Note: the PDK is modified. The flow below ran on ASAP7 with modified .lib files, in which the cells' delays, pin capacitances and power were randomly rescaled. The results are therefore not those of the original ASAP7. The other PDK files (.lef, .gds, wire RC) are unchanged.

## config.mk

```make
export PLATFORM = asap7
export DESIGN_NAME = switch_send_queue
export DESIGN_NICKNAME = d
export VERILOG_FILES = /design/src/rtl/switch_send_queue_pkg.sv /design/src/rtl/switch_send_queue.sv
export SDC_FILE = /design/constraint.sdc
export NUM_CORES = 1
export LEC_CHECK = 0
export ABC_CLOCK_PERIOD_IN_PS = 170
export BC_NLDM_LIB_FILES = /design/modified/asap7sc7p5t_AO_RVT_FF_nldm_211120.lib /design/modified/asap7sc7p5t_INVBUF_RVT_FF_nldm_220122.lib /design/modified/asap7sc7p5t_OA_RVT_FF_nldm_211120.lib /design/modified/asap7sc7p5t_SIMPLE_RVT_FF_nldm_211120.lib /design/modified/asap7sc7p5t_SEQ_RVT_FF_nldm_220123.lib
export BUFFER_PORTS_ARGS = -buffer_cell BUFx2_ASAP7_75t_R
export CAP_MARGIN = 15
export CORE_UTILIZATION = 56
export CORNER = BC
export CTS_CLUSTER_SIZE = 28
export DETAILED_ROUTE_END_ITERATION = 12
export GPL_ROUTABILITY_DRIVEN = 0
export MAX_ROUTING_LAYER = M5
export PLACE_DENSITY = 0.8
export REMOVE_ABC_BUFFERS = 1
export SYNTH_ARGS = -nofsm -noshare
export SYNTH_HDL_FRONTEND = slang
export SYNTH_SLANG_ARGS = --single-unit
export TNS_END_PERCENT = 50
```

## constraint.sdc

```tcl
# times in ps, capacitances in fF
create_clock -name clock -period 170 [get_ports clock]
set_clock_uncertainty 10 [all_clocks]
set_input_delay 34 -clock clock [delete_from_list [all_inputs] [get_ports clock]]
set_output_delay 34 -clock clock [all_outputs]
set_load 3 [all_outputs]
```

## src/rtl/switch_send_queue_pkg.sv

```systemverilog
// Shared Switch types and helpers: message layout and destination-index width derivation.
// Payload elements carry IEEE-754 single-precision bit patterns so storage stays plain logic.
package switch_send_queue_pkg;

    localparam int unsigned MSG_WIDTH        = 2;
    localparam int unsigned SWITCH_CORE_SIZE = 3;

    typedef logic [31:0] sreal_t;

    function automatic int unsigned core_addr_size(input int unsigned core_size);
        return (core_size > 1) ? $clog2(core_size) : 1;
    endfunction

    localparam int unsigned MSG_CORE_ADDR_SIZE = core_addr_size(SWITCH_CORE_SIZE);

    typedef struct {
        logic [MSG_CORE_ADDR_SIZE-1:0] core_idx;
        sreal_t                        data [MSG_WIDTH];
    } msg_t;

endpackage

```

## src/rtl/switch_send_queue.sv

```systemverilog
// Per-core outbound message queue feeding one Switch send port; holds the head until send_ok.
module switch_send_queue
    import switch_send_queue_pkg::*;
#(
    parameter int unsigned WIDTH          = MSG_WIDTH,
    parameter int unsigned CORE_SIZE      = SWITCH_CORE_SIZE,
    parameter int unsigned DEPTH          = 4,
    parameter int unsigned CORE_ADDR_SIZE = core_addr_size(CORE_SIZE),
    parameter int unsigned COUNT_SIZE     = $clog2(DEPTH + 1)
) (
    input  logic                      clock,
    input  logic                      reset,
    input  logic                      flush,
    input  logic                      enq_valid,
    output logic                      enq_ready,
    input  logic [CORE_ADDR_SIZE-1:0] enq_core_idx,
    input  sreal_t                    enq_data [WIDTH],
    output logic                      send_ready,
    output logic [CORE_ADDR_SIZE-1:0] send_core_idx,
    output sreal_t                    send_data [WIDTH],
    input  logic                      send_ok,
    output logic [COUNT_SIZE-1:0]     count,
    output logic                      drop_err
);

    localparam int unsigned PTR_W = (DEPTH > 1) ? $clog2(DEPTH) : 1;
    localparam logic [PTR_W-1:0]          LAST_PTR   = PTR_W'(DEPTH - 1);
    localparam logic [COUNT_SIZE-1:0]     FULL_COUNT = COUNT_SIZE'(DEPTH);
    localparam logic [CORE_ADDR_SIZE:0]   CORE_LIMIT = (CORE_ADDR_SIZE + 1)'(CORE_SIZE);

    logic [CORE_ADDR_SIZE-1:0] core_mem [DEPTH];
    sreal_t                    data_mem [DEPTH][WIDTH];
    logic [PTR_W-1:0]          rd_ptr;
    logic [PTR_W-1:0]          wr_ptr;

    logic enq_handshake;
    logic idx_ok;
    logic do_enq;
    logic do_deq;

    function automatic logic [PTR_W-1:0] ptr_next(input logic [PTR_W-1:0] p);
        return (p == LAST_PTR) ? '0 : p + 1'b1;
    endfunction

    assign enq_ready     = (count < FULL_COUNT);
    assign send_ready    = (count != '0);
    assign enq_handshake = enq_valid && enq_ready;
    assign idx_ok        = ({1'b0, enq_core_idx} < CORE_LIMIT);
    assign do_enq        = enq_handshake && idx_ok;
    assign do_deq        = send_ready && send_ok;

    always_ff @(posedge clock) begin
        if (reset || flush) begin
            rd_ptr   <= '0;
            wr_ptr   <= '0;
            count    <= '0;
            drop_err <= 1'b0;
        end else begin
            drop_err <= enq_handshake && !idx_ok;
            if (do_enq) begin
                wr_ptr <= ptr_next(wr_ptr);
            end
            if (do_deq) begin
                rd_ptr <= ptr_next(rd_ptr);
            end
            case ({do_enq, do_deq})
                2'b10:   count <= count + 1'b1;
                2'b01:   count <= count - 1'b1;
                default: count <= count;
            endcase
        end
    end

    // Storage carries no reset; validity is tracked solely by count and the pointers.
    always_ff @(posedge clock) begin
        if (!reset && !flush && do_enq) begin
            core_mem[wr_ptr] <= enq_core_idx;
            data_mem[wr_ptr] <= enq_data;
        end
    end

    always_comb begin
        send_core_idx = '0;
        for (int unsigned i = 0; i < WIDTH; i++) begin
            send_data[i] = '0;
        end
        if (send_ready) begin
            send_core_idx = core_mem[rd_ptr];
            for (int unsigned i = 0; i < WIDTH; i++) begin
                send_data[i] = data_mem[rd_ptr][i];
            end
        end
    end

endmodule

```

## asap7_excerpts/config.mk

```make
# Some lines of asap7/config.mk
# A value set with ?= is a default, which the design's own settings replace.
export DONT_USE_CELLS          = *x1p*_ASAP7* *xp*_ASAP7*
export DONT_USE_CELLS          += SDF* ICG*
export PLACE_DENSITY ?= 0.60
export MIN_ROUTING_LAYER       ?= M2
export MIN_CLK_ROUTING_LAYER   ?= M4
export MAX_ROUTING_LAYER       ?= M7
```

## asap7_excerpts/tech.lef

```lef
# Some lines of asap7/lef/asap7_tech_1x_201209.lef
LAYER M1
  TYPE ROUTING ;
  DIRECTION VERTICAL ;
  PITCH 0.036 ;
  WIDTH 0.018 ;
END M1
LAYER M2
  TYPE ROUTING ;
  DIRECTION HORIZONTAL ;
  WIDTH 0.018 ;
  PITCH 0.045 0.036 ;
END M2
LAYER M3
  TYPE ROUTING ;
  DIRECTION VERTICAL ;
  PITCH 0.036 ;
  WIDTH 0.018 ;
END M3
LAYER M4
  TYPE ROUTING ;
  DIRECTION HORIZONTAL ;
  PITCH 0.048 ;
  WIDTH 0.024 ;
END M4
LAYER M5
  TYPE ROUTING ;
  DIRECTION VERTICAL ;
  PITCH 0.048 ;
  WIDTH 0.024 ;
END M5
LAYER M6
  TYPE ROUTING ;
  DIRECTION HORIZONTAL ;
  PITCH 0.064 ;
  WIDTH 0.032 ;
END M6
LAYER M7
  TYPE ROUTING ;
  DIRECTION VERTICAL ;
  PITCH 0.064 ;
  WIDTH 0.032 ;
  TYPE ROUTING ;
  DIRECTION VERTICAL ;
END M7
# Some lines of asap7/lef/asap7sc7p5t_28_R_1x_220121a.lef
SITE asap7sc7p5t
  CLASS CORE ;
  SIZE 0.054 BY 0.270 ;
END asap7sc7p5t
```

## asap7_excerpts/setRC.tcl

```tcl
# Some lines of asap7/setRC.tcl
# Resistance in kohm and capacitance in fF, per um of wire. Final timing uses extracted values instead.
set_layer_rc -layer M2 -resistance 4.62311E-02 -capacitance 1.84542E-01
set_layer_rc -layer M3 -resistance 3.63251E-02 -capacitance 1.53955E-01
set_layer_rc -layer M4 -resistance 2.03083E-02 -capacitance 1.89434E-01
set_layer_rc -layer M5 -resistance 1.93005E-02 -capacitance 1.71593E-01
set_layer_rc -layer M6 -resistance 1.18619E-02 -capacitance 1.76146E-01
set_layer_rc -layer M7 -resistance 1.25311E-02 -capacitance 1.47030E-01
set_wire_rc -signal -resistance 3.23151E-02 -capacitance 1.73323E-01
set_wire_rc -clock -resistance 5.13971E-02 -capacitance 1.44549E-01
```

## asap7_excerpts/modified/cells.lib

```liberty
/* Modified .lib (not the original ASAP7 values) */
/* An excerpt, not the whole library; the values are the modified ones that the flow read. Cells:
   for some kinds of gate, the type with the most instances after synthesis of run 1. It also covers
   part of the worst setup path after layout of run 1. Some of that path's arcs have their delay
   table, with only the index points near the path's slews and loads. Where several tables fit an
   arc's edges, the slowest sets its delay; tables that set no delay on this path are left out.
   Further tables are examples, with their first few index points only. All files have the units and
   conditions of the first. Other cells, attributes and tables are omitted. */
/* /design/modified/asap7sc7p5t_AO_RVT_FF_nldm_211120.lib (modified) */
library (asap7sc7p5t_AO_RVT_FF_nldm_211120) {
  delay_model : table_lookup;
  capacitive_load_unit (1,ff);
  leakage_power_unit : "1pW";
  time_unit : "1ps";
  voltage_unit : "1V";
  input_threshold_pct_fall : 50;
  input_threshold_pct_rise : 50;
  nom_voltage : 0.77;
  output_threshold_pct_fall : 50;
  output_threshold_pct_rise : 50;
  slew_lower_threshold_pct_fall : 10;
  slew_lower_threshold_pct_rise : 10;
  slew_upper_threshold_pct_fall : 90;
  slew_upper_threshold_pct_rise : 90;
  lu_table_template (delay_template_7x7_x1) {
    variable_1 : input_net_transition;
    variable_2 : total_output_net_capacitance;
  }
  cell (AO21x1_ASAP7_75t_R) {
    area : 0.08748;
    leakage_power () {
      value : 145.167;
    }
    pin (Y) {
      direction : output;
      function : "(A1 * A2) + (B)";
      timing () {
        related_pin : "A1";
        timing_sense : positive_unate;
        timing_type : combinational;
        cell_rise (delay_template_7x7_x1) {
          index_1 ("5, 10");
          index_2 ("0.72, 1.44");
          values ( \
            "8.4908, 10.0572", \
            "9.09537, 10.6643" \
          );
        }
      }
    }
    pin (A1) {
      direction : input;
      capacitance : 0.911412;
      rise_capacitance : 0.911412;
      fall_capacitance : 0.899048;
    }
    pin (A2) {
      direction : input;
      capacitance : 0.932234;
      rise_capacitance : 0.932234;
      fall_capacitance : 0.931981;
    }
    pin (B) {
      direction : input;
      capacitance : 0.932661;
      rise_capacitance : 0.921422;
      fall_capacitance : 0.932661;
    }
  }
}
/* /design/modified/asap7sc7p5t_INVBUF_RVT_FF_nldm_220122.lib (modified) */
library (asap7sc7p5t_INVBUF_RVT_FF_nldm_211120) {
  lu_table_template (delay_template_7x7_x1) {
    variable_1 : input_net_transition;
    variable_2 : total_output_net_capacitance;
  }
  cell (BUFx12f_ASAP7_75t_R) {
    area : 0.26244;
    pin (Y) {
      direction : output;
      function : "A";
      timing () {
        related_pin : "A";
        timing_sense : positive_unate;
        timing_type : combinational;
        cell_rise (delay_template_7x7_x1) {
          index_1 ("5, 10, 20");
          index_2 ("5.76, 11.52, 23.04");
          values ( \
            "5.76706, 6.67816, 8.25346", \
            "6.51215, 7.42125, 8.99518", \
            "7.73137, 8.65095, 10.2315" \
          );
        }
      }
    }
    pin (A) {
      direction : input;
      capacitance : 2.88794;
      rise_capacitance : 2.88794;
      fall_capacitance : 2.88257;
    }
  }
  cell (BUFx2_ASAP7_75t_R) {
    area : 0.0729;
    leakage_power () {
      value : 73.062;
    }
    pin (Y) {
      direction : output;
      function : "A";
    }
    pin (A) {
      direction : input;
      capacitance : 0.640517;
      rise_capacitance : 0.640517;
      fall_capacitance : 0.640144;
    }
  }
  cell (BUFx3_ASAP7_75t_R) {
    area : 0.08748;
    pin (Y) {
      direction : output;
      function : "A";
      timing () {
        related_pin : "A";
        timing_sense : positive_unate;
        timing_type : combinational;
        cell_fall (delay_template_7x7_x1) {
          index_1 ("5, 10");
          index_2 ("1.44, 2.88, 5.76, 11.52");
          values ( \
            "5.9659, 6.75499, 8.08603, 10.4369", \
            "6.75671, 7.54639, 8.8741, 11.2259" \
          );
        }
      }
    }
    pin (A) {
      direction : input;
      capacitance : 0.769799;
      rise_capacitance : 0.769636;
      fall_capacitance : 0.769799;
    }
  }
  cell (BUFx6f_ASAP7_75t_R) {
    area : 0.1458;
    pin (Y) {
      direction : output;
      function : "A";
      timing () {
        related_pin : "A";
        timing_sense : positive_unate;
        timing_type : combinational;
        cell_rise (delay_template_7x7_x1) {
          index_1 ("10, 20");
          index_2 ("11.52, 23.04");
          values ( \
            "8.50508, 11.1476", \
            "9.7631, 12.4217" \
          );
        }
      }
    }
    pin (A) {
      direction : input;
      capacitance : 1.47981;
      rise_capacitance : 1.47981;
      fall_capacitance : 1.47588;
    }
  }
  cell (INVx1_ASAP7_75t_R) {
    area : 0.04374;
    leakage_power () {
      value : 28.7023;
    }
    pin (Y) {
      direction : output;
      function : "!A";
      timing () {
        related_pin : "A";
        timing_sense : negative_unate;
        timing_type : combinational;
        cell_rise (delay_template_7x7_x1) {
          index_1 ("5, 10, 20");
          index_2 ("0.72, 1.44");
          values ( \
            "3.75808, 5.18704", \
            "4.82754, 6.40386", \
            "6.34103, 8.43486" \
          );
        }
      }
    }
    pin (A) {
      direction : input;
      capacitance : 0.806785;
      rise_capacitance : 0.80674;
      fall_capacitance : 0.806785;
    }
  }
}
/* /design/modified/asap7sc7p5t_OA_RVT_FF_nldm_211120.lib (modified) */
library (asap7sc7p5t_OA_RVT_FF_nldm_211120) {
  lu_table_template (delay_template_7x7_x1) {
    variable_1 : input_net_transition;
    variable_2 : total_output_net_capacitance;
  }
  cell (OA211x2_ASAP7_75t_R) {
    area : 0.11664;
    pin (Y) {
      direction : output;
      function : "(A1 * B * C) + (A2 * B * C)";
      timing () {
        related_pin : "B";
        timing_sense : positive_unate;
        timing_type : combinational;
        when : "(A1 * A2 * C)";
        cell_fall (delay_template_7x7_x1) {
          index_1 ("5, 10");
          index_2 ("1.44, 2.88, 5.76");
          values ( \
            "19.1782, 21.3374, 24.7672", \
            "20.3659, 22.5226, 25.9603" \
          );
        }
      }
    }
    pin (A1) {
      direction : input;
      capacitance : 0.606106;
      rise_capacitance : 0.601036;
      fall_capacitance : 0.606106;
    }
    pin (A2) {
      direction : input;
      capacitance : 0.638869;
      rise_capacitance : 0.638475;
      fall_capacitance : 0.638869;
    }
    pin (B) {
      direction : input;
      capacitance : 0.489459;
      rise_capacitance : 0.489459;
      fall_capacitance : 0.481926;
    }
    pin (C) {
      direction : input;
      capacitance : 0.500932;
      rise_capacitance : 0.500932;
      fall_capacitance : 0.491839;
    }
  }
  cell (OA21x2_ASAP7_75t_R) {
    area : 0.10206;
    leakage_power () {
      value : 117.209;
    }
    pin (Y) {
      direction : output;
      function : "(A1 * B) + (A2 * B)";
      timing () {
        related_pin : "A1";
        timing_sense : positive_unate;
        timing_type : combinational;
        cell_fall (delay_template_7x7_x1) {
          index_1 ("5, 10");
          index_2 ("1.44, 2.88");
          values ( \
            "12.7416, 14.6058", \
            "13.5417, 15.4021" \
          );
        }
      }
    }
    pin (A1) {
      direction : input;
      capacitance : 0.69256;
      rise_capacitance : 0.683334;
      fall_capacitance : 0.69256;
    }
    pin (A2) {
      direction : input;
      capacitance : 0.726309;
      rise_capacitance : 0.726309;
      fall_capacitance : 0.726232;
    }
    pin (B) {
      direction : input;
      capacitance : 0.71268;
      rise_capacitance : 0.71268;
      fall_capacitance : 0.704762;
    }
  }
}
/* /design/modified/asap7sc7p5t_SIMPLE_RVT_FF_nldm_211120.lib (modified) */
library (asap7sc7p5t_SIMPLE_RVT_FF_nldm_250407) {
  lu_table_template (delay_template_7x7) {
    variable_1 : input_net_transition;
    variable_2 : total_output_net_capacitance;
  }
  power_lut_template (power_template_7x7) {
    variable_1 : input_transition_time;
    variable_2 : total_output_net_capacitance;
  }
  cell (AND2x2_ASAP7_75t_R) {
    area : 0.08748;
    cell_leakage_power : 126.118;
    leakage_power () {
      value : 126.118;
    }
    pin (Y) {
      direction : output;
      function : "(A * B)";
      timing () {
        related_pin : "A";
        timing_sense : positive_unate;
        timing_type : combinational;
        cell_rise (delay_template_7x7) {
          index_1 ("5, 10");
          index_2 ("1.44, 2.88, 5.76");
          values ( \
            "13.6336, 15.9681, 19.9951", \
            "14.5436, 16.8759, 20.8976" \
          );
        }
      }
    }
    pin (A) {
      direction : input;
      capacitance : 0.667322;
      rise_capacitance : 0.667322;
      fall_capacitance : 0.653998;
    }
    pin (B) {
      direction : input;
      capacitance : 0.680873;
      rise_capacitance : 0.679844;
      fall_capacitance : 0.680873;
    }
  }
  cell (NAND2x1_ASAP7_75t_R) {
    area : 0.08748;
    cell_leakage_power : 122.678;
    leakage_power () {
      value : 122.678;
    }
    pin (Y) {
      direction : output;
      function : "(!A) + (!B)";
      timing () {
        related_pin : "B";
        timing_sense : negative_unate;
        timing_type : combinational;
        cell_fall (delay_template_7x7) {
          index_1 ("5, 10, 20");
          index_2 ("0.72, 1.44, 2.88");
          values ( \
            "4.0637, 5.28771, 7.65343", \
            "4.97168, 6.43748, 8.85312", \
            "6.02118, 7.96694, 11.059" \
          );
        }
      }
      internal_power () {
        related_pin : "B";
        rise_power (power_template_7x7) {
          index_1 ("5, 10, 20");
          index_2 ("0.72, 1.44");
          values ( \
            "0.157985, 0.172729", \
            "0.144092, 0.156883", \
            "0.13918, 0.146832" \
          );
        }
      }
    }
    pin (A) {
      direction : input;
      capacitance : 1.18688;
      rise_capacitance : 1.18688;
      fall_capacitance : 1.14984;
    }
    pin (B) {
      direction : input;
      capacitance : 1.1886;
      rise_capacitance : 1.18683;
      fall_capacitance : 1.1886;
    }
  }
  cell (NOR2x1_ASAP7_75t_R) {
    area : 0.08748;
    cell_leakage_power : 46.7904;
    leakage_power () {
      value : 46.7904;
    }
    pin (Y) {
      direction : output;
      function : "(!A * !B)";
      timing () {
        related_pin : "A";
        timing_sense : negative_unate;
        timing_type : combinational;
        cell_rise (delay_template_7x7) {
          index_1 ("5, 10, 20");
          index_2 ("0.72, 1.44");
          values ( \
            "5.49154, 7.02048", \
            "6.47794, 8.05568", \
            "7.74874, 9.62984" \
          );
        }
      }
      internal_power () {
        related_pin : "B";
        rise_power (power_template_7x7) {
          index_1 ("5, 10");
          index_2 ("0.72, 1.44, 2.88");
          values ( \
            "0.431255, 0.441221, 0.449237", \
            "0.420174, 0.428439, 0.439331" \
          );
        }
      }
    }
    pin (A) {
      direction : input;
      capacitance : 1.53611;
      rise_capacitance : 1.48438;
      fall_capacitance : 1.53611;
    }
    pin (B) {
      direction : input;
      capacitance : 1.55691;
      rise_capacitance : 1.55691;
      fall_capacitance : 1.55414;
    }
  }
  cell (OR4x1_ASAP7_75t_R) {
    area : 0.10206;
    cell_leakage_power : 67.6072;
    leakage_power () {
      value : 67.6072;
    }
    pin (Y) {
      direction : output;
      function : "(A) + (B) + (C) + (D)";
      timing () {
        related_pin : "A";
        timing_sense : positive_unate;
        timing_type : combinational;
        cell_rise (delay_template_7x7) {
          index_1 ("5, 10, 20");
          index_2 ("0.72, 1.44");
          values ( \
            "8.86081, 10.6903", \
            "10.1269, 11.9586", \
            "11.8721, 13.7403" \
          );
        }
      }
    }
    pin (A) {
      direction : input;
      capacitance : 0.84087;
      rise_capacitance : 0.84087;
      fall_capacitance : 0.838886;
    }
    pin (B) {
      direction : input;
      capacitance : 0.785466;
      rise_capacitance : 0.770744;
      fall_capacitance : 0.785466;
    }
    pin (C) {
      direction : input;
      capacitance : 0.783788;
      rise_capacitance : 0.767572;
      fall_capacitance : 0.783788;
    }
    pin (D) {
      direction : input;
      capacitance : 0.806967;
      rise_capacitance : 0.789338;
      fall_capacitance : 0.806967;
    }
  }
  cell (XNOR2x2_ASAP7_75t_R) {
    area : 0.16038;
    cell_leakage_power : 137.385;
    leakage_power () {
      value : 137.385;
    }
    pin (Y) {
      direction : output;
      function : "(A * B) + (!A * !B)";
      timing () {
        related_pin : "A";
        timing_sense : non_unate;
        timing_type : combinational;
        cell_rise (delay_template_7x7) {
          index_1 ("5, 10, 20");
          index_2 ("1.44, 2.88, 5.76");
          values ( \
            "16.7956, 18.6322, 21.9295", \
            "17.7315, 19.5724, 22.8665", \
            "19.3694, 21.2081, 24.5106" \
          );
        }
      }
    }
    pin (A) {
      direction : input;
      capacitance : 1.13635;
      rise_capacitance : 1.12962;
      fall_capacitance : 1.13635;
    }
    pin (B) {
      direction : input;
      capacitance : 1.06506;
      rise_capacitance : 1.06506;
      fall_capacitance : 0.964128;
    }
  }
}
/* /design/modified/asap7sc7p5t_SEQ_RVT_FF_nldm_220123.lib (modified) */
library (asap7sc7p5t_SEQ_RVT_FF_nldm_220123) {
  lu_table_template (delay_template_7x7) {
    variable_1 : input_net_transition;
    variable_2 : total_output_net_capacitance;
  }
  power_lut_template (passive_power_template_7x1) {
    variable_1 : input_transition_time;
  }
  cell (DFFHQNx1_ASAP7_75t_R) {
    area : 0.2916;
    leakage_power () {
      value : 138.642;
    }
    pin (QN) {
      direction : output;
      function : "IQN";
    }
    pin (CLK) {
      direction : input;
      capacitance : 0.709934;
      rise_capacitance : 0.703731;
      fall_capacitance : 0.709934;
      internal_power () {
        when : "(!D * !QN)";
        fall_power (passive_power_template_7x1) {
          index_1 ("5, 10, 20");
          values ( \
            "0.518256, 0.514073, 0.510349" \
          );
        }
      }
    }
    pin (D) {
      direction : input;
      capacitance : 0.845036;
      rise_capacitance : 0.845036;
      fall_capacitance : 0.842188;
    }
    ff (IQN,IQNN) {
      clocked_on : "CLK";
      next_state : "!D";
    }
  }
  cell (DFFHQNx3_ASAP7_75t_R) {
    area : 0.32076;
    pin (QN) {
      direction : output;
      function : "IQN";
      timing () {
        related_pin : "CLK";
        timing_sense : non_unate;
        timing_type : rising_edge;
        cell_rise (delay_template_7x7) {
          index_1 ("5, 10");
          index_2 ("1.44, 2.88");
          values ( \
            "39.7213, 42.5176", \
            "41.1283, 43.9308" \
          );
        }
      }
    }
    pin (CLK) {
      direction : input;
      capacitance : 0.710157;
      rise_capacitance : 0.704496;
      fall_capacitance : 0.710157;
    }
    pin (D) {
      direction : input;
      capacitance : 0.845432;
      rise_capacitance : 0.845432;
      fall_capacitance : 0.842542;
    }
    ff (IQN,IQNN) {
      clocked_on : "CLK";
      next_state : "!D";
    }
  }
}
```

(results with the modified .lib)
## Word-level counts from Yosys, hierarchy flattened

Memory sizes are Yosys's and may differ from the RTL's. A register that Yosys moved wholly into a read port is not among the register bits.
Cells that the tools add are included.
W data, S select, Z words.

| word-level totals | value |
|---|---|
| input port bits | 71 |
| register bits after elaboration | 8 |
| memory bits (writable) | 264 |
| logic and storage cells | 39 |
| output and inout bits | 72 |
| memories kept | 2 |

Memory list:

| memory | words | bits a word | read ports | clocked after memory_dff | write ports | RTL line | RTL |
|---|---|---|---|---|---|---|---|
| data_mem | 4 | 64 | 1 | 1 | 1 | switch_send_queue.sv:32 | `sreal_t data_mem [DEPTH][WIDTH];` |
| core_mem | 4 | 2 | 1 | 1 | 1 | switch_send_queue.sv:31 | `logic [CORE_ADDR_SIZE-1:0] core_mem [DEPTH];` |

| cells by class | value |
|---|---|
| equality and inequality tests | 4 |
| add/subtract/negate cells | 4 |
| order comparisons | 2 |
| muxes and demuxes | 11 |
| reductions and logical operators | 12 |

Operators by type and width:

| cell | number |
|---|---|
| $mux W64 | 1 |
| $mux W2 | 7 |
| $eq A2 B2 Y1 const B | 3 |
| $logic_and A1 B1 Y1 | 6 |
| $pmux W3 S2 | 1 |
| $add A2 B1 Y2 const B | 2 |
| $add A3 B1 Y3 const B | 1 |
| $logic_not A1 Y1 | 3 |
| $lt A3 B3 Y1 const B | 1 |
| $reduce_bool A3 Y1 | 1 |
| $sub A3 B1 Y3 const B | 1 |
| $eq A2 B1 Y1 const B | 1 |
| $lt A2 B2 Y1 const B | 1 |
| $mux W1 | 2 |
| $reduce_bool A2 Y1 | 1 |
| $logic_or A1 B1 Y1 | 1 |

## Longest topological paths before layout

Gate-level depths: netlist of run 1.

| depth | value |
|---|---|
| word-level depth | 6 |
| depth in mapped cells | 8 |
| depth with buffers taken out | 4 |

## Worst setup path after synthesis of run 1

No wires, ideal clock.

| timing | value |
|---|---|
| path type | register -> register |
| start | reg count[2] |
| end | mem data_mem[1][53] in the netlist's numbering |
| setup time | 13.4 ps |
| data required time | 146.6 ps |
| setup slack | 14.0 ps |
| clock period less this slack | 156.0 ps |
| arrival time | 132.6 ps |
| path buffers | 4 |
| stages on the path, launching flop included | 8 |
| path through | DFFHQNx1 BUFx4f AND2x4 AND5x1 BUFx3 BUFx12f BUFx3 AO21x2 |

| on the way | value |
|---|---|
| word-level cells in the longest chain between the ends | 6 |

RTL lines:

| what | RTL line | RTL |
|---|---|---|
| from (decl) | switch_send_queue.sv:22 | `output logic [COUNT_SIZE-1:0] count,` |
| from (signal assigned) | switch_send_queue.sv:67 | `2'b10: count <= count + 1'b1;` |
| from (signal assigned) | switch_send_queue.sv:68 | `2'b01: count <= count - 1'b1;` |
| from (signal assigned) | switch_send_queue.sv:69 | `default: count <= count;` |
| $lt A3 B3 Y1 | switch_send_queue.sv:45 | `assign enq_ready = (count < FULL_COUNT);` |
| $logic_and A1 B1 Y1 | switch_send_queue.sv:47 | `assign enq_handshake = enq_valid && enq_ready;` |
| $logic_and A1 B1 Y1 | switch_send_queue.sv:49 | `assign do_enq = enq_handshake && idx_ok;` |
| $logic_and A1 B1 Y1 | switch_send_queue.sv:76 | `if (!reset && !flush && do_enq) begin` |
| $mux W1 | switch_send_queue.sv:76 |  |
| $mux W1 (not written as such) | switch_send_queue.sv:78 | `data_mem[wr_ptr] <= enq_data;` |
| to (decl) | switch_send_queue.sv:32 |  |

Every way passes these cells.

## Cells and area after synthesis of run 1, for the excerpt's cell types

Cells by type:

| cell type | number | area of all instances (sq um) |
|---|---|---|
| DFFHQNx1 | 274 | 79.898 |
| NAND2x1 | 201 | 17.583 |
| NOR2x1 | 200 | 17.496 |
| AO21x1 | 172 | 15.047 |
| INVx1 | 141 | 6.167 |
| OA21x2 | 134 | 13.676 |
| OA211x2 | 132 | 15.396 |
| BUFx2 | 64 | 4.666 |
| BUFx3 | 21 | 1.837 |
| BUFx12f | 9 | 2.362 |
| AND2x2 | 7 | 0.612 |
| XNOR2x2 | 3 | 0.481 |
| BUFx6f | 3 | 0.437 |
| OR4x1 | 2 | 0.204 |
| types not in the excerpt (12) | 64 | 6.882 |
| total | 1427 | 182.746 |

## Cell delays on the worst setup path of the routed design of run 1

With extracted wires. A load is pins plus wire; the timer also models wire resistance, so a delay can differ from the table's value at that load.

| launch | value |
|---|---|
| path type | register -> output |
| clock arrival at the launching flip-flop | 32.3 ps |

Arcs:

| cell type | timing arc | transitions | input wire delay (ps) | slew at the input (ps) | fanout | load (fF) | cell delay (ps) |
|---|---|---|---|---|---|---|---|
| DFFHQNx3 | CLK -> QN | rise -> rise | 0.0 | 6.9 | 1 | 1.50 | 40.4 |
| BUFx6f | A -> Y | rise -> rise | 0.1 | 14.9 | 6 | 13.99 | 9.1 |
| BUFx12f | A -> Y | rise -> rise | 0.8 | 9.6 | 6 | 18.62 | 6.5 |
| BUFx12f | A -> Y | rise -> rise | 4.2 | 15.1 | 8 | 11.32 | 7.4 |
| NAND2x1 | B -> Y | rise -> fall | 1.8 | 7.8 | 1 | 0.71 | 4.5 |
| OA211x2 | B -> Y | fall -> fall | 0.1 | 6.4 | 1 | 0.83 | 18.6 |
| OA21x2 | A1 -> Y | fall -> fall | 0.1 | 7.3 | 1 | 1.88 | 13.5 |
| BUFx3 | A -> Y | fall -> fall | 0.4 | 7.3 | 1 | 3.22 | 7.1 |

| at the end point | value |
|---|---|
| arrival time | 147.2 ps |
| data required time | 126.0 ps |
| setup slack | -21.2 ps |

(results with the modified .lib)
==> results_dict.tcl, run 1 <==
set metrics [dict create \
    ys_seq_elements 274 \
    cts_root_buf "BUFx4" \
    fin_nets 1747 \
    hold_violations 0 \
    synth_cells 1427 \
    yosys_warnings 1 \
    rsz0062_at_grt "true" \
    power.leakage_nw 167 \
    tightest_slew_ps 51.9 \
    wl_per_cell_um 1.96 \
    synth_area_um2 183 \
    peakVddDrop_v 0.00616 \
    maxCapViolCount 0 \
    die_h_um 20.1 \
    core_area_um2 321 \
    fin_crit_ps 191 \
    post-route-util_pct 67.5 \
    whs_endpoint "data_mem[2][35]" \
    drt_first_iter_violations 313 \
    setup_viol 66 \
    worst_slack_ps -21.2 \
    hold_path.startpoint "enq_data[35]" \
    status "finished, violations left" \
    antenna_cells 0 \
    grt_pass1_wl_um 5770 \
    clk_latency_ps 33 \
    critPathMaxFanout 8 \
    cts_inserted_buffers 35 \
    cp-end-kind "primary output" \
    fp-row-count 66 \
    drive_above_1_share_pct 41.5 \
    antenna_left 0 \
    power_density_mw_per_mm2 25600 \
    regArea_um2 79.9 \
    io_buffers 142 \
    reg2reg_depth 8 \
    gr-total-overflow 0 \
    cp.required_ps 126 \
    ys_types 26 \
    vias_per_cell 6.95 \
    grt_use_total_pct 13.8 \
    fin_crit_sh_pct 112 \
    worstPathArrival_ps 147 \
    violations "setup timing" \
    place_hpwl_um 2270 \
    critPathLaunchType "flip-flop" \
    seq_area_frac_synth_pct 43.7 \
    drt-total-wl_um 3590 \
    cts_tree "built" \
    fillers 1576 \
    total_power_mw 5.57 \
    max_clock_freq_mhz 5230 \
    grt_start_max_net_pins 67 \
    multi_input_area_um2 86.5 \
    slew_headroom_pct 83.8 \
    drc 0 \
    htree_levels 2 \
    io_pins 143 \
    dr_total_vias 12735 \
    syn_avg_cell_area_um2 0.128 \
    initial_utilization_pct 56.9 \
    timing.rr.start "count[2]" \
    path_clk_slew_ps 9 \
    die_w_um 20.1 \
    dieArea_um2 403 \
    r2r-end "data_mem[0][1]" \
    post-route-cell-area_um2 217 \
    cts.path.max_buffers 3 \
    crit_type "flip-flop to primary output" \
    hold_class "primary input to flip-flop" \
    clock-sinks 274 \
    grt_pass1_vias 12025 \
    placed_area_um2 196 \
    final_max_slew_viol_count 0 \
    worst_hold_path.num_cells 3 \
    first_pass_iters 4 \
    syn2layout_area_growth_pct 18.7 \
    r2r_slack_ps 0.5 \
]
-- state kept, by name (all words and copies together), names as in the netlist, named ones only --
| name | flops |
|---|---|
| wr_ptr | 2 |
| count | 3 |
| drop_err | 1 |
| core_mem | 8 |
| rd_ptr | 2 |
| data_mem | 256 |
-- timing repair --
action,in CTS,in global routing
hold endpoints to repair,234,0
pin swaps,22,16
setup buffers,2,7
hold buffers,64,0
resized for setup,98,19
cloned,19,2
setup endpoints to repair,66,67
-- layer usage --
layer	track usage, %	routed length [um]	up-vias
M1	-	-	5175
M2	25.2	1390	6764
M3	21.9	1740	680
M4	2.32	356	116
M5	2.26	103	0
M6	-	0	0
M7	-	0	-
-- per-stage QoR --
| step | setup TNS [ps] | std cells | hold WS (ps) | worst slack [ps] |
|---|---|---|---|---|
| 6_report | -1218 | 1832 | 3.20 | -21.2 |
| 2_1_floorplan | -137107 | 1314 | 25.0 | -558 |
| 5_1_grt | -1558 | 1832 | 1.42 | -25.8 |
| 3_5_place_dp | 0 | 1677 | 29.1 | 5.53 |
| 4_1_cts | -1206 | 1823 | 1.85 | -19.6 |
| 3_3_place_gp | 0 | 1677 | 28.6 | 5.47 |
-- placed cells by master (no fill, tap or decap), types with 3 or more instances in the layout --
master	n
NAND2x1	196
BUFx4	10
BUFx4f	8
BUFx8	33
NAND2x2	5
AND5x2	3
BUFx2	162
AO21x1	172
BUFx6f	43
BUFx3	111
AO21x2	30
BUFx12f	16
AND3x1	4
INVx1	140
XNOR2x2	3
AND2x2	7
OA21x2	134
DFFHQNx1	273
NOR2x1	200
OA211x2	132
-- power breakdown --
part	switching, mW	leakage, nW	internal, mW	total (mW)
Combinational	0.532	126	0.674	1.21
Sequential	0.329	34.2	2.13	2.46
Clock	1.08	6.15	0.817	1.90
-- critical path, stage by stage, from the launching register on --
cell and delay, ps:
DFFHQNx3 40, BUFx6f 9, BUFx12f 6, BUFx12f 7
NAND2x1 5, OA211x2 19, OA21x2 14, BUFx3 7
-- cell type report --
| type | count | area share, % |
|---|---|---|
| clock buffers | 60 | 3.96 |
| well taps | 132 | 1.77 |
| clock inverters | 1 | 0.0336 |
| flip-flops and latches | 274 | 36.8 |
| multi-input cells | 899 | 39.8 |
| repair buffers | 325 | 14.7 |
| inverters | 141 | 2.86 |
-- worst max path at each step --
stage | startpoint | end | slack (ps) | cells past startpoint
5_1_grt | flip-flop | send_core_idx[1] | -26 | 7
3_3_place_gp | flip-flop | send_data[47] | 5 | 5
4_1_cts | flip-flop | send_data[35] | -20 | 7
6_report | flip-flop | send_data[46] | -21 | 7
3_5_place_dp | flip-flop | send_data[47] | 6 | 5
2_1_floorplan | flip-flop | send_core_idx[0] | -558 | 2
-- cells by family after synthesis --
group | synth area share, %
compound gates | 26.1
xor+xnor | 0.263
buf+inv | 9.49
flops | 43.7
simple gates | 20.5
-- Yosys cell counts, drive strengths merged --
library cell	count	area, um^2
AND2	8	0.758
AND3	4	0.350
AND4	1	0.102
AND5	3	0.350
AO21	202	18.1
AOI21	2	0.233
BUF	113	11.2
DFFHQN	274	79.9
INV	141	6.17
NAND2	201	17.6
NAND3	1	0.160
NOR2	200	17.5
OA21	134	13.7
OA211	132	15.4
OAI21	2	0.233
OR2	1	0.0875
OR3	2	0.175
OR4	2	0.204
OR5	1	0.117
XNOR2	3	0.481
(Power assumes the default switching activity.)
==> inputs of run 2 (changes only) <==
--- a/config.mk
+++ b/config.mk
@@ -5,12 +5,13 @@
 export SDC_FILE = /design/constraint.sdc
 export NUM_CORES = 1
 export LEC_CHECK = 0
-export ABC_CLOCK_PERIOD_IN_PS = 170
+export ABC_CLOCK_PERIOD_IN_PS = 180
 export BC_NLDM_LIB_FILES = /design/modified/asap7sc7p5t_AO_RVT_FF_nldm_211120.lib /design/modified/asap7sc7p5t_INVBUF_RVT_FF_nldm_220122.lib /design/modified/asap7sc7p5t_OA_RVT_FF_nldm_211120.lib /design/modified/asap7sc7p5t_SIMPLE_RVT_FF_nldm_211120.lib /design/modified/asap7sc7p5t_SEQ_RVT_FF_nldm_220123.lib
 export BUFFER_PORTS_ARGS = -buffer_cell BUFx2_ASAP7_75t_R
 export CAP_MARGIN = 15
 export CORE_UTILIZATION = 56
 export CORNER = BC
+export CTS_CLUSTER_DIAMETER = 50
 export CTS_CLUSTER_SIZE = 28
 export DETAILED_ROUTE_END_ITERATION = 12
 export GPL_ROUTABILITY_DRIVEN = 0
==> constraint.sdc (replaced) <==
# times in ps, capacitances in fF
create_clock -name clock -period 180 [get_ports clock]
set_clock_uncertainty 10 [all_clocks]
set_input_delay 36 -clock clock [delete_from_list [all_inputs] [get_ports clock]]
set_output_delay 36 -clock clock [all_outputs]
set_load 3 [all_outputs]
(results with the modified .lib)
==> run 2 against run 1 <==
Net effect:
- the run still ends with setup timing unresolved
- hold slack got worse by 2.1 ps
- sequential share of layout area rose by 1.3 points
- highest routed layer unchanged
- global-route usage fell by 0.68 points
- sequential cell count did not move
- total power fell by 19%
- sequential power fell by 7%
- register-to-register slack improved by 19 ps
- critical path type unchanged
- die area did not move
- cell count fell by 2.8%
- clock-buffer cell count fell by 44
- largest power group unchanged
- via count fell by 2.6%
- wire length fell by 1.2%
==> results_dict.tcl, run 2 (synthesized netlist as in run 1, its figures left out) <==
set metrics [dict create \
    dr_total_vias 12401 \
    cp.required_ps 134 \
    grt_use_total_pct 13.2 \
    critPathMaxFanout 66 \
    fp-row-count 66 \
    final_cells 1780 \
    drt_first_iter_violations 341 \
    maxCapViolCount 0 \
    cts_root_buf "BUFx4" \
    power.leakage_nw 162 \
    core_area_um2 321 \
    mostFrequentLayoutCell "DFFHQNx1" \
    grt_start_max_net_pins 67 \
    cp_num_buf_inv 3 \
    first_pass_iters 3 \
    io_buffers 142 \
    post-route-util_pct 65.2 \
    gr-total-overflow 0 \
    cp-end-kind "primary output" \
    worst_slack_ps -31.9 \
    reg_top3 "data_mem x256, core_mem x8, count x3" \
    cp_top_family "compound AO/OA/AOI/OAI gates" \
    dieArea_um2 403 \
    fillers 1633 \
    final_cell_mix "272 x DFFHQNx1, 200 x NOR2x1, 188 x NAND2x1" \
    max_stage_delay_ps 36 \
    status "finished, violations left" \
    fin_crit_sh_pct 118 \
    antenna_left 0 \
    antenna_cells 0 \
    max_flop_register "data_mem" \
    setup_viol 67 \
    clk_latency_ps 36 \
    cts.path.max_buffers 3 \
    drc 0 \
    grt_pass1_vias 11552 \
    place_inst 1655 \
    cpMaxStageDelayCell "OA211x2" \
    crit_type "flip-flop to primary output" \
    critPathLaunchType "flip-flop" \
    path_cells "BUFx3 -> BUFx6f -> OA211x2 -> OA21x2 -> BUFx2" \
    drt-total-wl_um 3550 \
    vias_per_cell 6.97 \
    initial_utilization_pct 56.9 \
    path_clk_slew_ps 21 \
    fin_nets 1717 \
    cts_tree "built" \
    power_density_mw_per_mm2 21500 \
    drive_above_1_share_pct 40.2 \
    htree_levels 1 \
    io_pins 143 \
    slew_headroom_pct 75.9 \
    reg2reg_depth 6 \
    violations "setup timing" \
    cts_inserted_buffers 13 \
    die_h_um 20.1 \
    grt_pass1_wl_um 5530 \
    final_max_slew_viol_count 0 \
    worst_hold_path.num_cells 3 \
    max_clock_freq_mhz 4720 \
    hold_violations 0 \
    worstPathArrival_ps 166 \
    pre_cts_slack_ps 12.4 \
    die_w_um 20.1 \
    rsz0062_at_grt "true" \
    largest_register_ffs 256 \
    syn2layout_area_growth_pct 14.7 \
    clock-sinks 274 \
    tightest_slew_ps 77.1 \
    fin_crit_ps 212 \
    hold_class "primary input to flip-flop" \
    wl_per_cell_um 1.99 \
    worst-path-stages 5 \
    peakVddDrop_v 0.00801 \
    place_hpwl_um 2210 \
]
==> run 2: final timing paths <==
check	startpoint	slack, ps	end
setup / recovery	flip-flop	-32	send_data[36]
hold / removal	enq_data[22]	1	data_mem[2][22]
setup reg to reg	wr_ptr[0]	19	data_mem[0][23]
hold reg to reg	data_mem[0][42]	30	data_mem[0][42]
==> run 2: routing by layer <==
metal / global-route usage (%) / up-vias / routed length (um)
M6: - / 0 / 0
M1: - / 5093 / -
M7: - / - / 0
M5: 1.71 / 0 / 82
M2: 24.4 / 6564 / 1380
M3: 20.9 / 655 / 1740
M4: 1.91 / 89 / 347
==> run 2: layout make-up <==
type | instances | area, um^2 | share of cell area [%]
Multi-Input combinational cell | 899 | 86.9 | 41.5
Sequential cell | 274 | 79.9 | 38.1
Timing Repair Buffer | 317 | 30.4 | 14.5
Inverter | 141 | 6.18 | 2.95
Tap cell | 132 | 3.85 | 1.84
Clock buffer | 16 | 2.27 | 1.08
Clock inverter | 1 | 0.117 | 0.0556
==> run 2: power by group <==
part           total, mW  internal (mW)  switching [mW]
combinational       1.13          0.633           0.501
sequential          2.30           1.99           0.317
clock               1.08          0.216           0.865
==> run 2: repair_timing <==
item	4_1_cts	5_1_grt
hold buffers	66	6
setup endpoints to repair	67	67
gates cloned	10	13
resized for setup	66	77
pin swaps	14	20
setup buffers	6	8
hold endpoints to repair	235	10
==> run 2: worst register-to-register path, delay by kind of cell, from the launching register on <==
kind / cells / stage delay (ps)
flip-flops: 1 / 42
buffers and inverters: 3 / 34
AO/OA/AOI/OAI: 1 / 12
AND/OR/NAND/NOR: 2 / 54
==> run 2: through the flow <==
stage	hold WS, ps	cell area, um^2	setup TNS, ps	power [mW]
final	1.07	210	-1369	4.52
after global routing	0.125	210	-1390	4.64
after CTS	1.82	204	-987	4.51
after detailed placement	29.5	193	0	3.43
after global placement	29.0	193	0	3.41
after floorplan	27.0	172	-133881	3.29
